--- config.mk ---
export PLATFORM = ihp-sg13g2
export DESIGN_NAME = tl_source_shrinker
export DESIGN_NICKNAME = d
export VERILOG_FILES = /design/src/rtl/tl_ul_pkg.sv /design/src/rtl/tl_slot_alloc.sv /design/src/rtl/tl_source_shrinker.sv
export SDC_FILE = /design/constraint.sdc
export NUM_CORES = 1
export LEC_CHECK = 0
export BUFFER_PORTS_ARGS = -buffer_cell sg13g2_buf_2
export CORE_MARGIN = 20
export CORE_UTILIZATION = 35
export DETAILED_ROUTE_END_ITERATION = 8
export PLACE_DENSITY = 0.93
export SYNTH_ARGS = -nofsm -noshare
export SYNTH_HDL_FRONTEND = slang
export SYNTH_SLANG_ARGS = --single-unit
export TNS_END_PERCENT = 20
--- constraint.sdc ---
create_clock -name clock -period 1.6 [get_ports clock]
set_input_delay 0.24 -clock clock [delete_from_list [all_inputs] [get_ports clock]]
set_output_delay 0.24 -clock clock [all_outputs]
set_load 0.05 [all_outputs]
--- src/rtl/tl_ul_pkg.sv ---
// rtl/tl_ul_pkg.sv - TileLink-UL field widths, opcode constants and channel structs
//
// Shared by tl_source_shrinker and tl_slot_alloc.
// No ports; import with "import tl_ul_pkg::*;".

package tl_ul_pkg;

  localparam int SRC_W     = 5;
  localparam int ADDR_W    = 32;
  localparam int DATA_W    = 32;
  localparam int MASK_W    = 4;
  localparam int OPC_W     = 3;
  localparam int A_PARAM_W = 3;
  localparam int D_PARAM_W = 2;
  localparam int SIZE_W    = 2;

  // A-channel opcodes
  localparam logic [OPC_W-1:0] OP_PUT_FULL    = 3'd0;
  localparam logic [OPC_W-1:0] OP_PUT_PARTIAL = 3'd1;
  localparam logic [OPC_W-1:0] OP_GET         = 3'd4;

  // D-channel opcodes
  localparam logic [OPC_W-1:0] OP_ACCESS_ACK      = 3'd0;
  localparam logic [OPC_W-1:0] OP_ACCESS_ACK_DATA = 3'd1;

  // Largest legal transfer on a 32-bit bus is 4 bytes (log2 = 2).
  localparam logic [SIZE_W-1:0] MAX_SIZE = 2'd2;

  typedef struct packed {
    logic [OPC_W-1:0]     opcode;
    logic [A_PARAM_W-1:0] param;
    logic [SIZE_W-1:0]    size;
    logic [SRC_W-1:0]     source;
    logic [ADDR_W-1:0]    address;
    logic [MASK_W-1:0]    mask;
    logic [DATA_W-1:0]    data;
    logic                 corrupt;
  } tl_a_t;

  typedef struct packed {
    logic [OPC_W-1:0]     opcode;
    logic [D_PARAM_W-1:0] param;
    logic [SIZE_W-1:0]    size;
    logic [SRC_W-1:0]     source;
    logic                 sink;
    logic                 denied;
    logic [DATA_W-1:0]    data;
    logic                 corrupt;
  } tl_d_t;

endpackage

--- src/rtl/tl_slot_alloc.sv ---
// rtl/tl_slot_alloc.sv - lowest-free-slot priority encoder with full flag
//
// Ports:
//   slot_vld_i  in   SLOTS      per-slot busy bits
//   alloc_o     out  SLOT_BITS  lowest index whose busy bit is clear (0 when full)
//   full_o      out  1          every slot busy

module tl_slot_alloc
  import tl_ul_pkg::*;
#(
  parameter int SLOT_BITS = 2
) (
  input  logic [(1<<SLOT_BITS)-1:0] slot_vld_i,
  output logic [SLOT_BITS-1:0]      alloc_o,
  output logic                      full_o
);

  localparam int SLOTS = 1 << SLOT_BITS;

  assign full_o = &slot_vld_i;

  // Scan from the top down so the last hit is the lowest free index.
  always_comb begin
    alloc_o = '0;
    for (int i = SLOTS - 1; i >= 0; i--) begin
      if (!slot_vld_i[i]) begin
        alloc_o = i[SLOT_BITS-1:0];
      end
    end
  end

endmodule

--- src/rtl/tl_source_shrinker.sv ---
// rtl/tl_source_shrinker.sv - TL-UL source-ID compressor with in-flight slot tracking
//
// Maps the 5-bit upstream A source onto SLOTS downstream slots and restores
// it on D. A and D pass through combinationally; A stalls while all slots
// are busy.
//
// Optional feature macro: TL_SHRINK_ERR_EN (sticky protocol error flag).
//
// Ports:
//   clock, reset_n           clock, asynchronous active-low reset
//   in_a_*  / in_a_ready     upstream A (in), ready (out)
//   out_a_* / out_a_ready    downstream A (out), ready (in); source is SLOT_BITS wide
//   out_d_* / out_d_ready    downstream D (in), ready (out); source is SLOT_BITS wide
//   in_d_*  / in_d_ready     upstream D (out), ready (in); source restored to 5 bits
//   idle                     no request in flight
//   err                      sticky protocol error (0 unless TL_SHRINK_ERR_EN)

module tl_source_shrinker
  import tl_ul_pkg::*;
#(
  parameter int SLOT_BITS = 2
) (
  input  logic                  clock,
  input  logic                  reset_n,
  // upstream A
  input  logic                  in_a_valid,
  output logic                  in_a_ready,
  input  logic [OPC_W-1:0]      in_a_opcode,
  input  logic [A_PARAM_W-1:0]  in_a_param,
  input  logic [SIZE_W-1:0]     in_a_size,
  input  logic [SRC_W-1:0]      in_a_source,
  input  logic [ADDR_W-1:0]     in_a_address,
  input  logic [MASK_W-1:0]     in_a_mask,
  input  logic [DATA_W-1:0]     in_a_data,
  input  logic                  in_a_corrupt,
  // downstream A
  output logic                  out_a_valid,
  input  logic                  out_a_ready,
  output logic [OPC_W-1:0]      out_a_opcode,
  output logic [A_PARAM_W-1:0]  out_a_param,
  output logic [SIZE_W-1:0]     out_a_size,
  output logic [SLOT_BITS-1:0]  out_a_source,
  output logic [ADDR_W-1:0]     out_a_address,
  output logic [MASK_W-1:0]     out_a_mask,
  output logic [DATA_W-1:0]     out_a_data,
  output logic                  out_a_corrupt,
  // downstream D
  input  logic                  out_d_valid,
  output logic                  out_d_ready,
  input  logic [OPC_W-1:0]      out_d_opcode,
  input  logic [D_PARAM_W-1:0]  out_d_param,
  input  logic [SIZE_W-1:0]     out_d_size,
  input  logic [SLOT_BITS-1:0]  out_d_source,
  input  logic                  out_d_sink,
  input  logic                  out_d_denied,
  input  logic                  out_d_corrupt,
  input  logic [DATA_W-1:0]     out_d_data,
  // upstream D
  output logic                  in_d_valid,
  input  logic                  in_d_ready,
  output logic [OPC_W-1:0]      in_d_opcode,
  output logic [D_PARAM_W-1:0]  in_d_param,
  output logic [SIZE_W-1:0]     in_d_size,
  output logic [SRC_W-1:0]      in_d_source,
  output logic                  in_d_sink,
  output logic                  in_d_denied,
  output logic                  in_d_corrupt,
  output logic [DATA_W-1:0]     in_d_data,
  // status
  output logic                  idle,
  output logic                  err
);

  localparam int SLOTS = 1 << SLOT_BITS;

  logic [SLOTS-1:0]     slot_vld_q, slot_vld_d;
  logic [SRC_W-1:0]     slot_src_q [SLOTS];
  logic [SRC_W-1:0]     slot_src_d [SLOTS];
  logic [SLOT_BITS-1:0] alloc;
  logic                 full;
  logic                 a_fire, d_fire;
  tl_a_t                a_req;
  tl_d_t                d_rsp;

  // alloc/full come from registered state only, so a slot freed this cycle
  // becomes available next cycle and ready never depends on same-cycle valid.
  tl_slot_alloc #(
    .SLOT_BITS (SLOT_BITS)
  ) u_slot_alloc (
    .slot_vld_i (slot_vld_q),
    .alloc_o    (alloc),
    .full_o     (full)
  );

  // ---------------- A path ----------------
  assign a_req = '{
    opcode:  in_a_opcode,
    param:   in_a_param,
    size:    in_a_size,
    source:  in_a_source,
    address: in_a_address,
    mask:    in_a_mask,
    data:    in_a_data,
    corrupt: in_a_corrupt
  };

  assign out_a_valid   = in_a_valid & ~full;
  assign in_a_ready    = out_a_ready & ~full;
  assign out_a_opcode  = a_req.opcode;
  assign out_a_param   = a_req.param;
  assign out_a_size    = a_req.size;
  assign out_a_source  = alloc;
  assign out_a_address = a_req.address;
  assign out_a_mask    = a_req.mask;
  assign out_a_data    = a_req.data;
  assign out_a_corrupt = a_req.corrupt;

  assign a_fire = in_a_valid & in_a_ready;

  // ---------------- D path ----------------
  assign d_rsp = '{
    opcode:  out_d_opcode,
    param:   out_d_param,
    size:    out_d_size,
    source:  slot_src_q[out_d_source],
    sink:    out_d_sink,
    denied:  out_d_denied,
    data:    out_d_data,
    corrupt: out_d_corrupt
  };

  assign in_d_valid   = out_d_valid;
  assign out_d_ready  = in_d_ready;
  assign in_d_opcode  = d_rsp.opcode;
  assign in_d_param   = d_rsp.param;
  assign in_d_size    = d_rsp.size;
  assign in_d_source  = d_rsp.source;
  assign in_d_sink    = d_rsp.sink;
  assign in_d_denied  = d_rsp.denied;
  assign in_d_corrupt = d_rsp.corrupt;
  assign in_d_data    = d_rsp.data;

  assign d_fire = out_d_valid & out_d_ready;

  // ---------------- slot table ----------------
  // Apply the D clear before the A set: a D to an unallocated slot that
  // happens to equal alloc must not cancel the new allocation.
  always_comb begin
    slot_vld_d = slot_vld_q;
    slot_src_d = slot_src_q;
    if (d_fire) begin
      slot_vld_d[out_d_source] = 1'b0;
    end
    if (a_fire) begin
      slot_vld_d[alloc] = 1'b1;
      slot_src_d[alloc] = a_req.source;
    end
  end

  always_ff @(posedge clock or negedge reset_n) begin
    if (!reset_n) begin
      slot_vld_q <= '0;
      for (int i = 0; i < SLOTS; i++) begin
        slot_src_q[i] <= '0;
      end
    end else begin
      slot_vld_q <= slot_vld_d;
      slot_src_q <= slot_src_d;
    end
  end

  assign idle = ~|slot_vld_q;

  // ---------------- error flag ----------------
`ifdef TL_SHRINK_ERR_EN
  logic err_q, err_d;

  always_comb begin
    err_d = err_q;
    if (d_fire && !slot_vld_q[out_d_source]) begin
      err_d = 1'b1;
    end
    if (a_fire && (a_req.size > MAX_SIZE)) begin
      err_d = 1'b1;
    end
  end

  always_ff @(posedge clock or negedge reset_n) begin
    if (!reset_n) begin
      err_q <= 1'b0;
    end else begin
      err_q <= err_d;
    end
  end

  assign err = err_q;
`else
  assign err = 1'b0;
`endif

endmodule
# ---- Word level (Yosys, flattened, before mapping)
# Cells that the tools add are included.
# Widths: inputs -> output; s select.
dict set report op_classes {
  order_cmp 7
  n_mux 16
  bitwise 10
  n_reduce_logical 6
}
# cell n
set ops {}
lappend ops {{$bwmux 20} 1}
lappend ops {{$mux 5} 3}
lappend ops {{$bmux 5 s2} 1}
lappend ops {{$demux 5 s2} 1}
lappend ops {{$mux 2} 4}
lappend ops {{$mux 4} 2}
lappend ops {{$ge 3x3->1 const B} 2}
lappend ops {{$lt 2x3->1 const B} 2}
lappend ops {{$not 2->3} 2}
lappend ops {{$and 1x1->1} 4}
lappend ops {{$and 4x4->4} 1}
lappend ops {{$demux 1 s2} 2}
lappend ops {{$ge 2x1->1 const B} 2}
lappend ops {{$not 4->4} 1}
lappend ops {{$or 4x4->4} 1}
lappend ops {{$reduce_and 4->1} 1}
lappend ops {{$reduce_or 4->1} 1}
lappend ops {{$logic_and 1x1->1} 3}
lappend ops {{$lt 3x1->1 const B} 1}
lappend ops {{$mux 1} 2}
lappend ops {{$logic_not 1->1} 1}
lappend ops {{$not 1->1} 1}
dict set report totals {
  reg_bits 24
  elab_cells 44
}

# ---- Depth between registers and ports, before layout
# Gate-level depths: netlist of run 1.
dict set report depth {
  word_depth 10
  depth_mapped 4
  depth_no_buf 3
}

# ---- Modules after synthesis
# Synthesis of run 1 repeated with hierarchy kept, for this count alone.
dict set report unflattened {
  cells_unflattened 202
  area_unflattened_um2 2933.9
}
# module n_inst cells_each area_each_um2
set modules_own_cells {}
lappend modules_own_cells {tl_source_shrinker 1 196 2874.0}
lappend modules_own_cells {tl_slot_alloc 1 6 59.9}

# ---- Worst setup path after synthesis of run 1
# Ideal clock, no wire load.
dict set report synth_timing {
  path_type {register -> output}
  from {register slot_vld_q[0]}
  to {output port idle}
  arrival_time_ns 0.916
  required_time_ns 1.360
  path_slack_ns 0.444
  stages_incl_launch_ff 2
  n_path_buf 0
  cell_sequence {dfrbpq_1 > nor4_1}
}
dict set report synth_between {
  elab_chain_cells 2
}
# item line
set synth_lines {}
lappend synth_lines {{start: declaration} tl_source_shrinker.sv:76} ;# logic [SLOTS-1:0] slot_vld_q, slot_vld_d;
lappend synth_lines {{start signal: assignment} tl_source_shrinker.sv:167} ;# slot_vld_q <= slot_vld_d;
lappend synth_lines {{$reduce_or 4->1} tl_source_shrinker.sv:172} ;# assign idle = ~|slot_vld_q;
lappend synth_lines {{$logic_not 1->1} tl_source_shrinker.sv:172}
lappend synth_lines {{end: declaration} tl_source_shrinker.sv:70} ;# output logic idle,
# No other way between the ends.

# ---- Final worst setup path of run 1
dict set report layout_timing {
  from {register slot_vld_q[1]}
  to {output port out_a_valid}
}
dict set report layout_between {
  elab_chain_cells 3
}
# item line
set layout_lines {}
lappend layout_lines {{$reduce_and 4->1} tl_slot_alloc.sv:20} ;# assign full_o = &slot_vld_i;
lappend layout_lines {{$not 1->1} tl_source_shrinker.sv:107} ;# assign out_a_valid = in_a_valid & ~full;
lappend layout_lines {{$and 1x1->1} tl_source_shrinker.sv:107}
lappend layout_lines {{end: declaration} tl_source_shrinker.sv:37} ;# output logic out_a_valid,
# No other way between the ends.

==> results of run 1 <==
-- registers in the layout, summed over array words and instances, names as in the netlist --
name	cells
slot_vld_q	4
slot_src_q	20
-- cells by family (layout without fill, tap and decap cells) --
kind of cell / count (synthesis) / in the layout
buffers and inverters: 126 / 35
muxes: 25 / 25
DFF: 24 / 24
and+or+nand+nor: 18 / 18
AOI/OAI and AO/OA: 6 / 6
other: 1 / 1
-- worst max-delay path: stages (launching register included) --
cell and delay, ps:
sg13g2_dfrbpq_1 270, sg13g2_nand4_1 160, sg13g2_and2_1 110, sg13g2_buf_2 130
-- area by class of cell --
class                      count  area [um2]
timing repair buffer          28       246.8
multi-input combinational     49       792.9
inverter                       2       10.89
clock buffer                   5       72.58
fill                         521        5539
sequential                    24        1176
tie                            1       7.258
-- layer usage --
metal	global-route usage [%]	up-vias
Metal3	5.724	72
Metal4	1.728	2
Metal2	7.926	393
Metal1	-	373
Metal5	0	-
-- power breakdown --
part | internal, mW | switching (mW)
sequential | 1.21 | 0.131
combinational | 0.287 | 0.322
clock | 0.115 | 0.118
total | 1.61 | 0.570
-- through the flow --
stage	cell area (um2)	worst slack (ps)	util, %	cells
2_1_floorplan	2890	444.4	-	200
6_report	2306	491.0	29.39	109
5_1_grt	2306	416.6	29.39	109
3_5_place_dp	2234	545.6	28.47	104
4_1_cts	2306	487.6	29.39	109
3_3_place_gp	2234	548.6	28.47	104
-- cells in the final DEF, fill, tap and decap left out, types with 2 or more instances in the layout --
cell type / count
sg13g2_inv_1: 2
sg13g2_mux2_1: 20
sg13g2_a21oi_1: 2
sg13g2_and2_1: 2
sg13g2_buf_1: 4
sg13g2_dfrbpq_1: 24
sg13g2_nand4_1: 2
sg13g2_buf_4: 5
sg13g2_nor2_2: 3
sg13g2_mux4_1: 5
sg13g2_o21ai_1: 3
sg13g2_nand2_1: 2
sg13g2_buf_2: 24
sg13g2_nand2b_1: 4
-- how the worst min path moves through the flow --
stage | start | to | slack (ps) | depth (start not counted)
floorplan | slot_src_q[13] | slot_src_q[13] | 300 | 1
global placement | slot_src_q[10] | slot_src_q[10] | 310 | 1
detailed placement | slot_src_q[15] | slot_src_q[15] | 310 | 1
CTS | in_a_source[4] | slot_src_q[19] | 260 | 2
global route | in_a_source[0] | slot_src_q[15] | 250 | 2
finish | in_a_source[0] | slot_src_q[15] | 260 | 2
==> run metrics, run 1 <==
wire length per cell 43.18 um; die area 17130 um2; class of the worst hold path input pin to flop; total clock sinks 24; multiplexer fraction of the synthesized cell area 19.15%; clock transition at the registers of the reported paths 40 ps; area fraction in and, or, nand and nor cells after synthesis 6.277%; number of buffers between clock root and the deepest sink 2; synthesized-area fraction occupied by xor and xnor cells 0%; arrival time at the worst endpoint 870 ps; final critical-path required period 1109 ps; number of tap cells added at floorplan 0; setup repair after global routing missed its margin false; number of hold-slack violations in the final timing report 0; post-detailed-route DRC marker count 0; fraction of synthesized cell area taken by the top area cell type 40.68%; critical path endpoint category output port; register bit count reported by yosys 24; # Max-Cap Violations 0; first-pass iteration count of the detailed router 3; power density cells 945.9 nW/um2; post-layout net count 243; net count after synthesis 332; max-fanout violation count 0; worst r2r dst slot_src_q[2]; total of endpoints with negative setup slack in the final report 0; number of post-CTS setup repair buffers 0; worst reg2reg path startpoint slot_vld_q[1]; number of cells on the worst reg-to-reg path 3; Synth Instances 200; achievable frequency 901.7 MHz; die extent in y 130.9 um; initial antenna violation count 0; global router's overall resource usage 3.719%; smallest hold slack 260.8 ps; sequential-to-total area share from yosys stat 40.68%; critical path endpoint out_a_valid; setup slack of the most critical reg-to-reg path 570 ps; Slew @ Worst Pin 291.2 ps; Most used DFF post-synth sg13g2_dfrbpq_1; Crit Path Category flop to output port; post-detailed-route count of antenna-violating nets 0; boundary pin count 264; H-Tree Depth 2; half-perimeter wire length after detailed placement 3765 um; launching instance or port of the critical path slot_vld_q[1]; normalized max-slew margin 88.39%; number of warnings printed during yosys synthesis 1; total power of the final layout 2.181 mW; Max Clock Skew 3.543 ps; final wirelength 4707 um; largest driver fanout on the critical path 7; compound-cell area share of the yosys netlist 2.009%; Detail Route Metal3 WL 1995 um; Final Max Tran Viols 0; maximum ir drop on the vdd rail 3377 uV; CTS Root Buffer Type sg13g2_buf_4; Horiz. Die Dim 130.9 um; GPL Wtd Cong 0.5050; number of rows in the core area 23; quantity of I/O buffers inserted on ports 24; wire length on Metal2 2316 um; clock insertion delay at the later pin of the skew report 190 ps; most common cell in the netlist sg13g2_buf_1; via count of the first global-routing pass 963; leak pwr 356.4 nW; synth cell count leaders 122 x sg13g2_buf_1, 24 x sg13g2_dfrbpq_1, 20 x sg13g2_mux2_1; Avg Inst Size Synth 14.45 um2; total core area 7845 um2; routed via count 840; Total Negative Setup Slacks 0 ps; Metal4 Wirelength 394 um; wire length of the first global-routing pass 6854 um; cell types with the largest area share after synthesis sg13g2_dfrbpq_1 41%, sg13g2_buf_1 31%, sg13g2_mux2_1 13%; Num CTS Buffers 5; Iteration-0 DRC Markers 52; Tcrit/Tclk final 69.31%; fraction of layout cells with a size suffix above 1 30.28%; clock tree from TritonCTS built; Syn-to-layout area delta -20.21%; critical path data required time 1360 ps; highest routed metal layer Metal5; main combinational cell family by area after synthesis buffers and inverters; Netlist Area Pre-Place 2890 um2; pin count of the biggest net entering global routing 9; number of distinct library cell variants in the gate-level netlist after synthesis 20; Gates resized, CTS repair 0; ANT cells 0; GR Overflow Total 0; Initial Utilization 36.84%; Yosys top cell by area sg13g2_dfrbpq_1; # hold bufs at CTS 0; routed via count divided by cell count 7.706; crit path launch type flop; outcome finished, final reports clean
Note: power is estimated with default switching activity, not from simulation.
==> run 2, diff against run 1 <==
--- a/config.mk
+++ b/config.mk
@@ -7,9 +7,9 @@
 export LEC_CHECK = 0
 export BUFFER_PORTS_ARGS = -buffer_cell sg13g2_buf_2
 export CORE_MARGIN = 20
-export CORE_UTILIZATION = 35
+export CORE_UTILIZATION = 33
 export DETAILED_ROUTE_END_ITERATION = 8
-export PLACE_DENSITY = 0.93
+export PLACE_DENSITY = 0.89
 export SYNTH_ARGS = -nofsm -noshare
 export SYNTH_HDL_FRONTEND = slang
 export SYNTH_SLANG_ARGS = --single-unit
==> constraint.sdc (replaced) <==
create_clock -name clock -period 1.1 [get_ports clock]
set_input_delay 0.165 -clock clock [delete_from_list [all_inputs] [get_ports clock]]
set_output_delay 0.165 -clock clock [all_outputs]
set_load 0.05 [all_outputs]
==> run 2 against run 1 <==
Register-to-register slack worse by 490 ps; non-clock buffer count up 2; setup slack worse by 430 ps; sequential cell count unchanged; clock power up 46%; cell count up 1.8%; worst hold slack worse by 79 ps; sequential share of layout area down 0.40 points; final area up 0.79%; wire length down 7.6%; largest power group unchanged.
==> run metrics, run 2 (synthesis results as in run 1) <==
outcome finished, final reports clean (unchanged); leak pwr 394.7 nW (was 356.4 nW); smallest hold slack 182.2 ps (was 260.8 ps); wire length of the first global-routing pass 6271 um (was 6854 um); buffering stage count on the worst path with inverters included 1 (unchanged); Initial Utilization 34.21% (was 36.84%); Setup WS post-layout 61.32 ps (was 491.0 ps); GR Overflow Total 0 (unchanged); Detail Route Metal3 WL 1951 um (was 1995 um); setup slack of the most critical reg-to-reg path 80 ps (was 570 ps); critical path data required time 940 ps (was 1360 ps); wire length on Metal2 2227 um (was 2316 um); largest driver fanout on the critical path 6 (was 7); Final Max Tran Viols 0 (unchanged); Horiz. Die Dim 133.6 um (was 130.9 um); Tcrit/Tclk final 94.43%; fraction of layout cells with a size suffix above 1 31.53% (was 30.28%); Max Clock Skew 2.757 ps (was 3.543 ps); first-pass iteration count of the detailed router 4 (was 3); worst r2r dst slot_src_q[6] (was slot_src_q[2]); clock tree from TritonCTS built (unchanged); sequential cell fraction of total power 60.3% (was 61.4%); maximum ir drop on the vdd rail 11370 uV (was 3377 uV); power density cells 1376 nW/um2 (was 945.9 nW/um2); net switching power figure 0.8443 mW (was 0.5700 mW); number of inserted filler cells in the final layout 562 (was 521); GPL Wtd Cong 0.4935 (was 0.5050); critical path endpoint category output port (unchanged); final non-filler cell area 2324 um2 (was 2306 um2); achievable frequency 962.8 MHz; H-Tree Depth 2 (unchanged); pin count of the biggest net entering global routing 9 (unchanged); number of tap cells added at floorplan 0 (unchanged); placed cell area 2250 um2 (was 2234 um2); final wirelength 4348 um (was 4707 um); Iteration-0 DRC Markers 54 (was 52); final critical-path required period 1039 ps; total core area 8448 um2 (was 7845 um2); clock transition at the registers of the reported paths 40 ps (about the same); total of endpoints with negative setup slack in the final report 0 (unchanged); half-perimeter wire length after detailed placement 3448 um (was 3765 um); register name with the most flops slot_src_q (unchanged); share of the core filled with cells in the final layout 27.51% (was 29.39%); initial antenna violation count 0 (unchanged); Syn-to-layout area delta -19.59% (was -20.21%); most common cell after layout, fill and taps aside sg13g2_buf_2; Crit Path Category flop to output port (unchanged); die extent in y 133.6 um (was 130.9 um); cell-internal power 2.354 mW (was 1.611 mW); largest registers in the final layout slot_src_q (20), slot_vld_q (4) (unchanged); Total Negative Setup Slacks 0 ps (unchanged); share of total power in the clock network 10.7% (about the same); highest cell delay on the worst timing path 250 ps (was 270 ps); Gates resized, CTS repair 0 (unchanged); worst reg2reg path startpoint slot_vld_q[0] (was slot_vld_q[1]); post-detailed-route DRC marker count 0 (unchanged); ordered list of cells on the worst path nand2b_1 -> a21oi_1 -> buf_2 (was nand4_1 -> and2_1 -> buf_2); die area 17850 um2 (was 17130 um2); number of rows in the core area 24 (was 23); worst setup timing slack at the placement stage 111.7 ps (was 545.6 ps); number of cells on the worst reg-to-reg path 3 (unchanged); number of buffers between clock root and the deepest sink 2 (unchanged); CTS Root Buffer Type sg13g2_buf_4 (unchanged); # Max-Cap Violations 0 (unchanged); cell family contributing the most delay on the critical path flip-flops (unchanged); fraction of power spent switching nets 26.39% (was 26.13%); clock insertion delay at the later pin of the skew report 190 ps (about the same); post-detailed-route count of antenna-violating nets 0 (unchanged); quantity of I/O buffers inserted on ports 24 (unchanged); global router's overall resource usage 3.308% (was 3.719%); class of the worst hold path input pin to async pin (was input pin to flop); routed via count 829 (was 840); Num CTS Buffers 5 (unchanged); Metal4 Wirelength 169 um (was 394 um); Largest register FFs 20 (unchanged); wire length per cell 39.17 um (was 43.18 um); total clock sinks 24 (unchanged); Slew @ Worst Pin 210.6 ps (was 291.2 ps); number of post-CTS setup repair buffers 0 (unchanged); setup repair after global routing missed its margin false (unchanged); arrival time at the worst endpoint 870 ps (about the same); normalized max-slew margin 91.60% (was 88.39%); via count of the first global-routing pass 938 (was 963); post-layout net count 245 (was 243); routed via count divided by cell count 7.468 (was 7.706); crit path launch type flop (unchanged); logic gate share of total power 29.0% (was 27.9%); ANT cells 0 (unchanged); commonest cells after routing, fill and taps aside 26 x sg13g2_buf_2, 24 x sg13g2_dfrbpq_1, 20 x sg13g2_mux2_1 (was 24 x sg13g2_buf_2, 24 x sg13g2_dfrbpq_1, 20 x sg13g2_mux2_1); boundary pin count 264 (unchanged); max-fanout violation count 0 (unchanged); # hold bufs at CTS 0 (unchanged); library cell contributing the largest single delay on the critical path sg13g2_dfrbpq_1 (unchanged); number of hold-slack violations in the final timing report 0 (unchanged)
[run 2: changes by cell type in the layout (fill, tap and decap cells not counted)]
| cell | delta |
|---|---|
| sg13g2_buf_2 | +2 |
[run 2: cell type report]
class | instances | area (um2) | area share (%)
clock buffer | 5 | 72.58 | 3.123
inverter | 2 | 10.89 | 0.4684
multi-input combinational | 49 | 792.9 | 34.11
sequential | 24 | 1176 | 50.59
tie | 1 | 7.258 | 0.3123
timing repair buffer | 30 | 264.9 | 11.40
[run 2: power by group through the flow]
stage | clock (mW) | combinational [mW] | sequential (mW)
6_report | 0.341 | 0.929 | 1.93
5_1_grt | 0.377 | 0.984 | 1.96
4_1_cts | 0.344 | 0.937 | 1.93
3_5_place_dp | 0 | 0.928 | 1.95
3_3_place_gp | 0 | 0.914 | 1.93
2_1_floorplan | 0 | 1.15 | 1.90
[run 2: metal layers]
layer / share of wire [%] / track usage (%)
Metal2: 51 / 7.275
Metal3: 45 / 5.551
Metal4: 3.9 / 0.6980
Metal5: 0 / 0
[run 2: how the worst max path moves through the flow]
stage / cells past startpoint / endpoint / from
floorplan: 1 / idle / slot_vld_q[0]
global route: 4 / in_a_ready / slot_vld_q[1]
CTS: 4 / in_a_ready / slot_vld_q[1]
detailed placement: 3 / slot_src_q[6] / slot_vld_q[0]
global placement: 4 / slot_src_q[3] / in_a_valid
finish: 3 / out_a_source[0] / slot_vld_q[2]
[run 2: through the flow]
| stage | total power, mW | std cells |
|---|---|---|
| final | 3.199 | 111 |
| after global routing | 3.322 | 111 |
| after CTS | 3.211 | 111 |
| after detailed placement | 2.876 | 106 |
| after global placement | 2.847 | 106 |
| after floorplan | 3.043 | 200 |
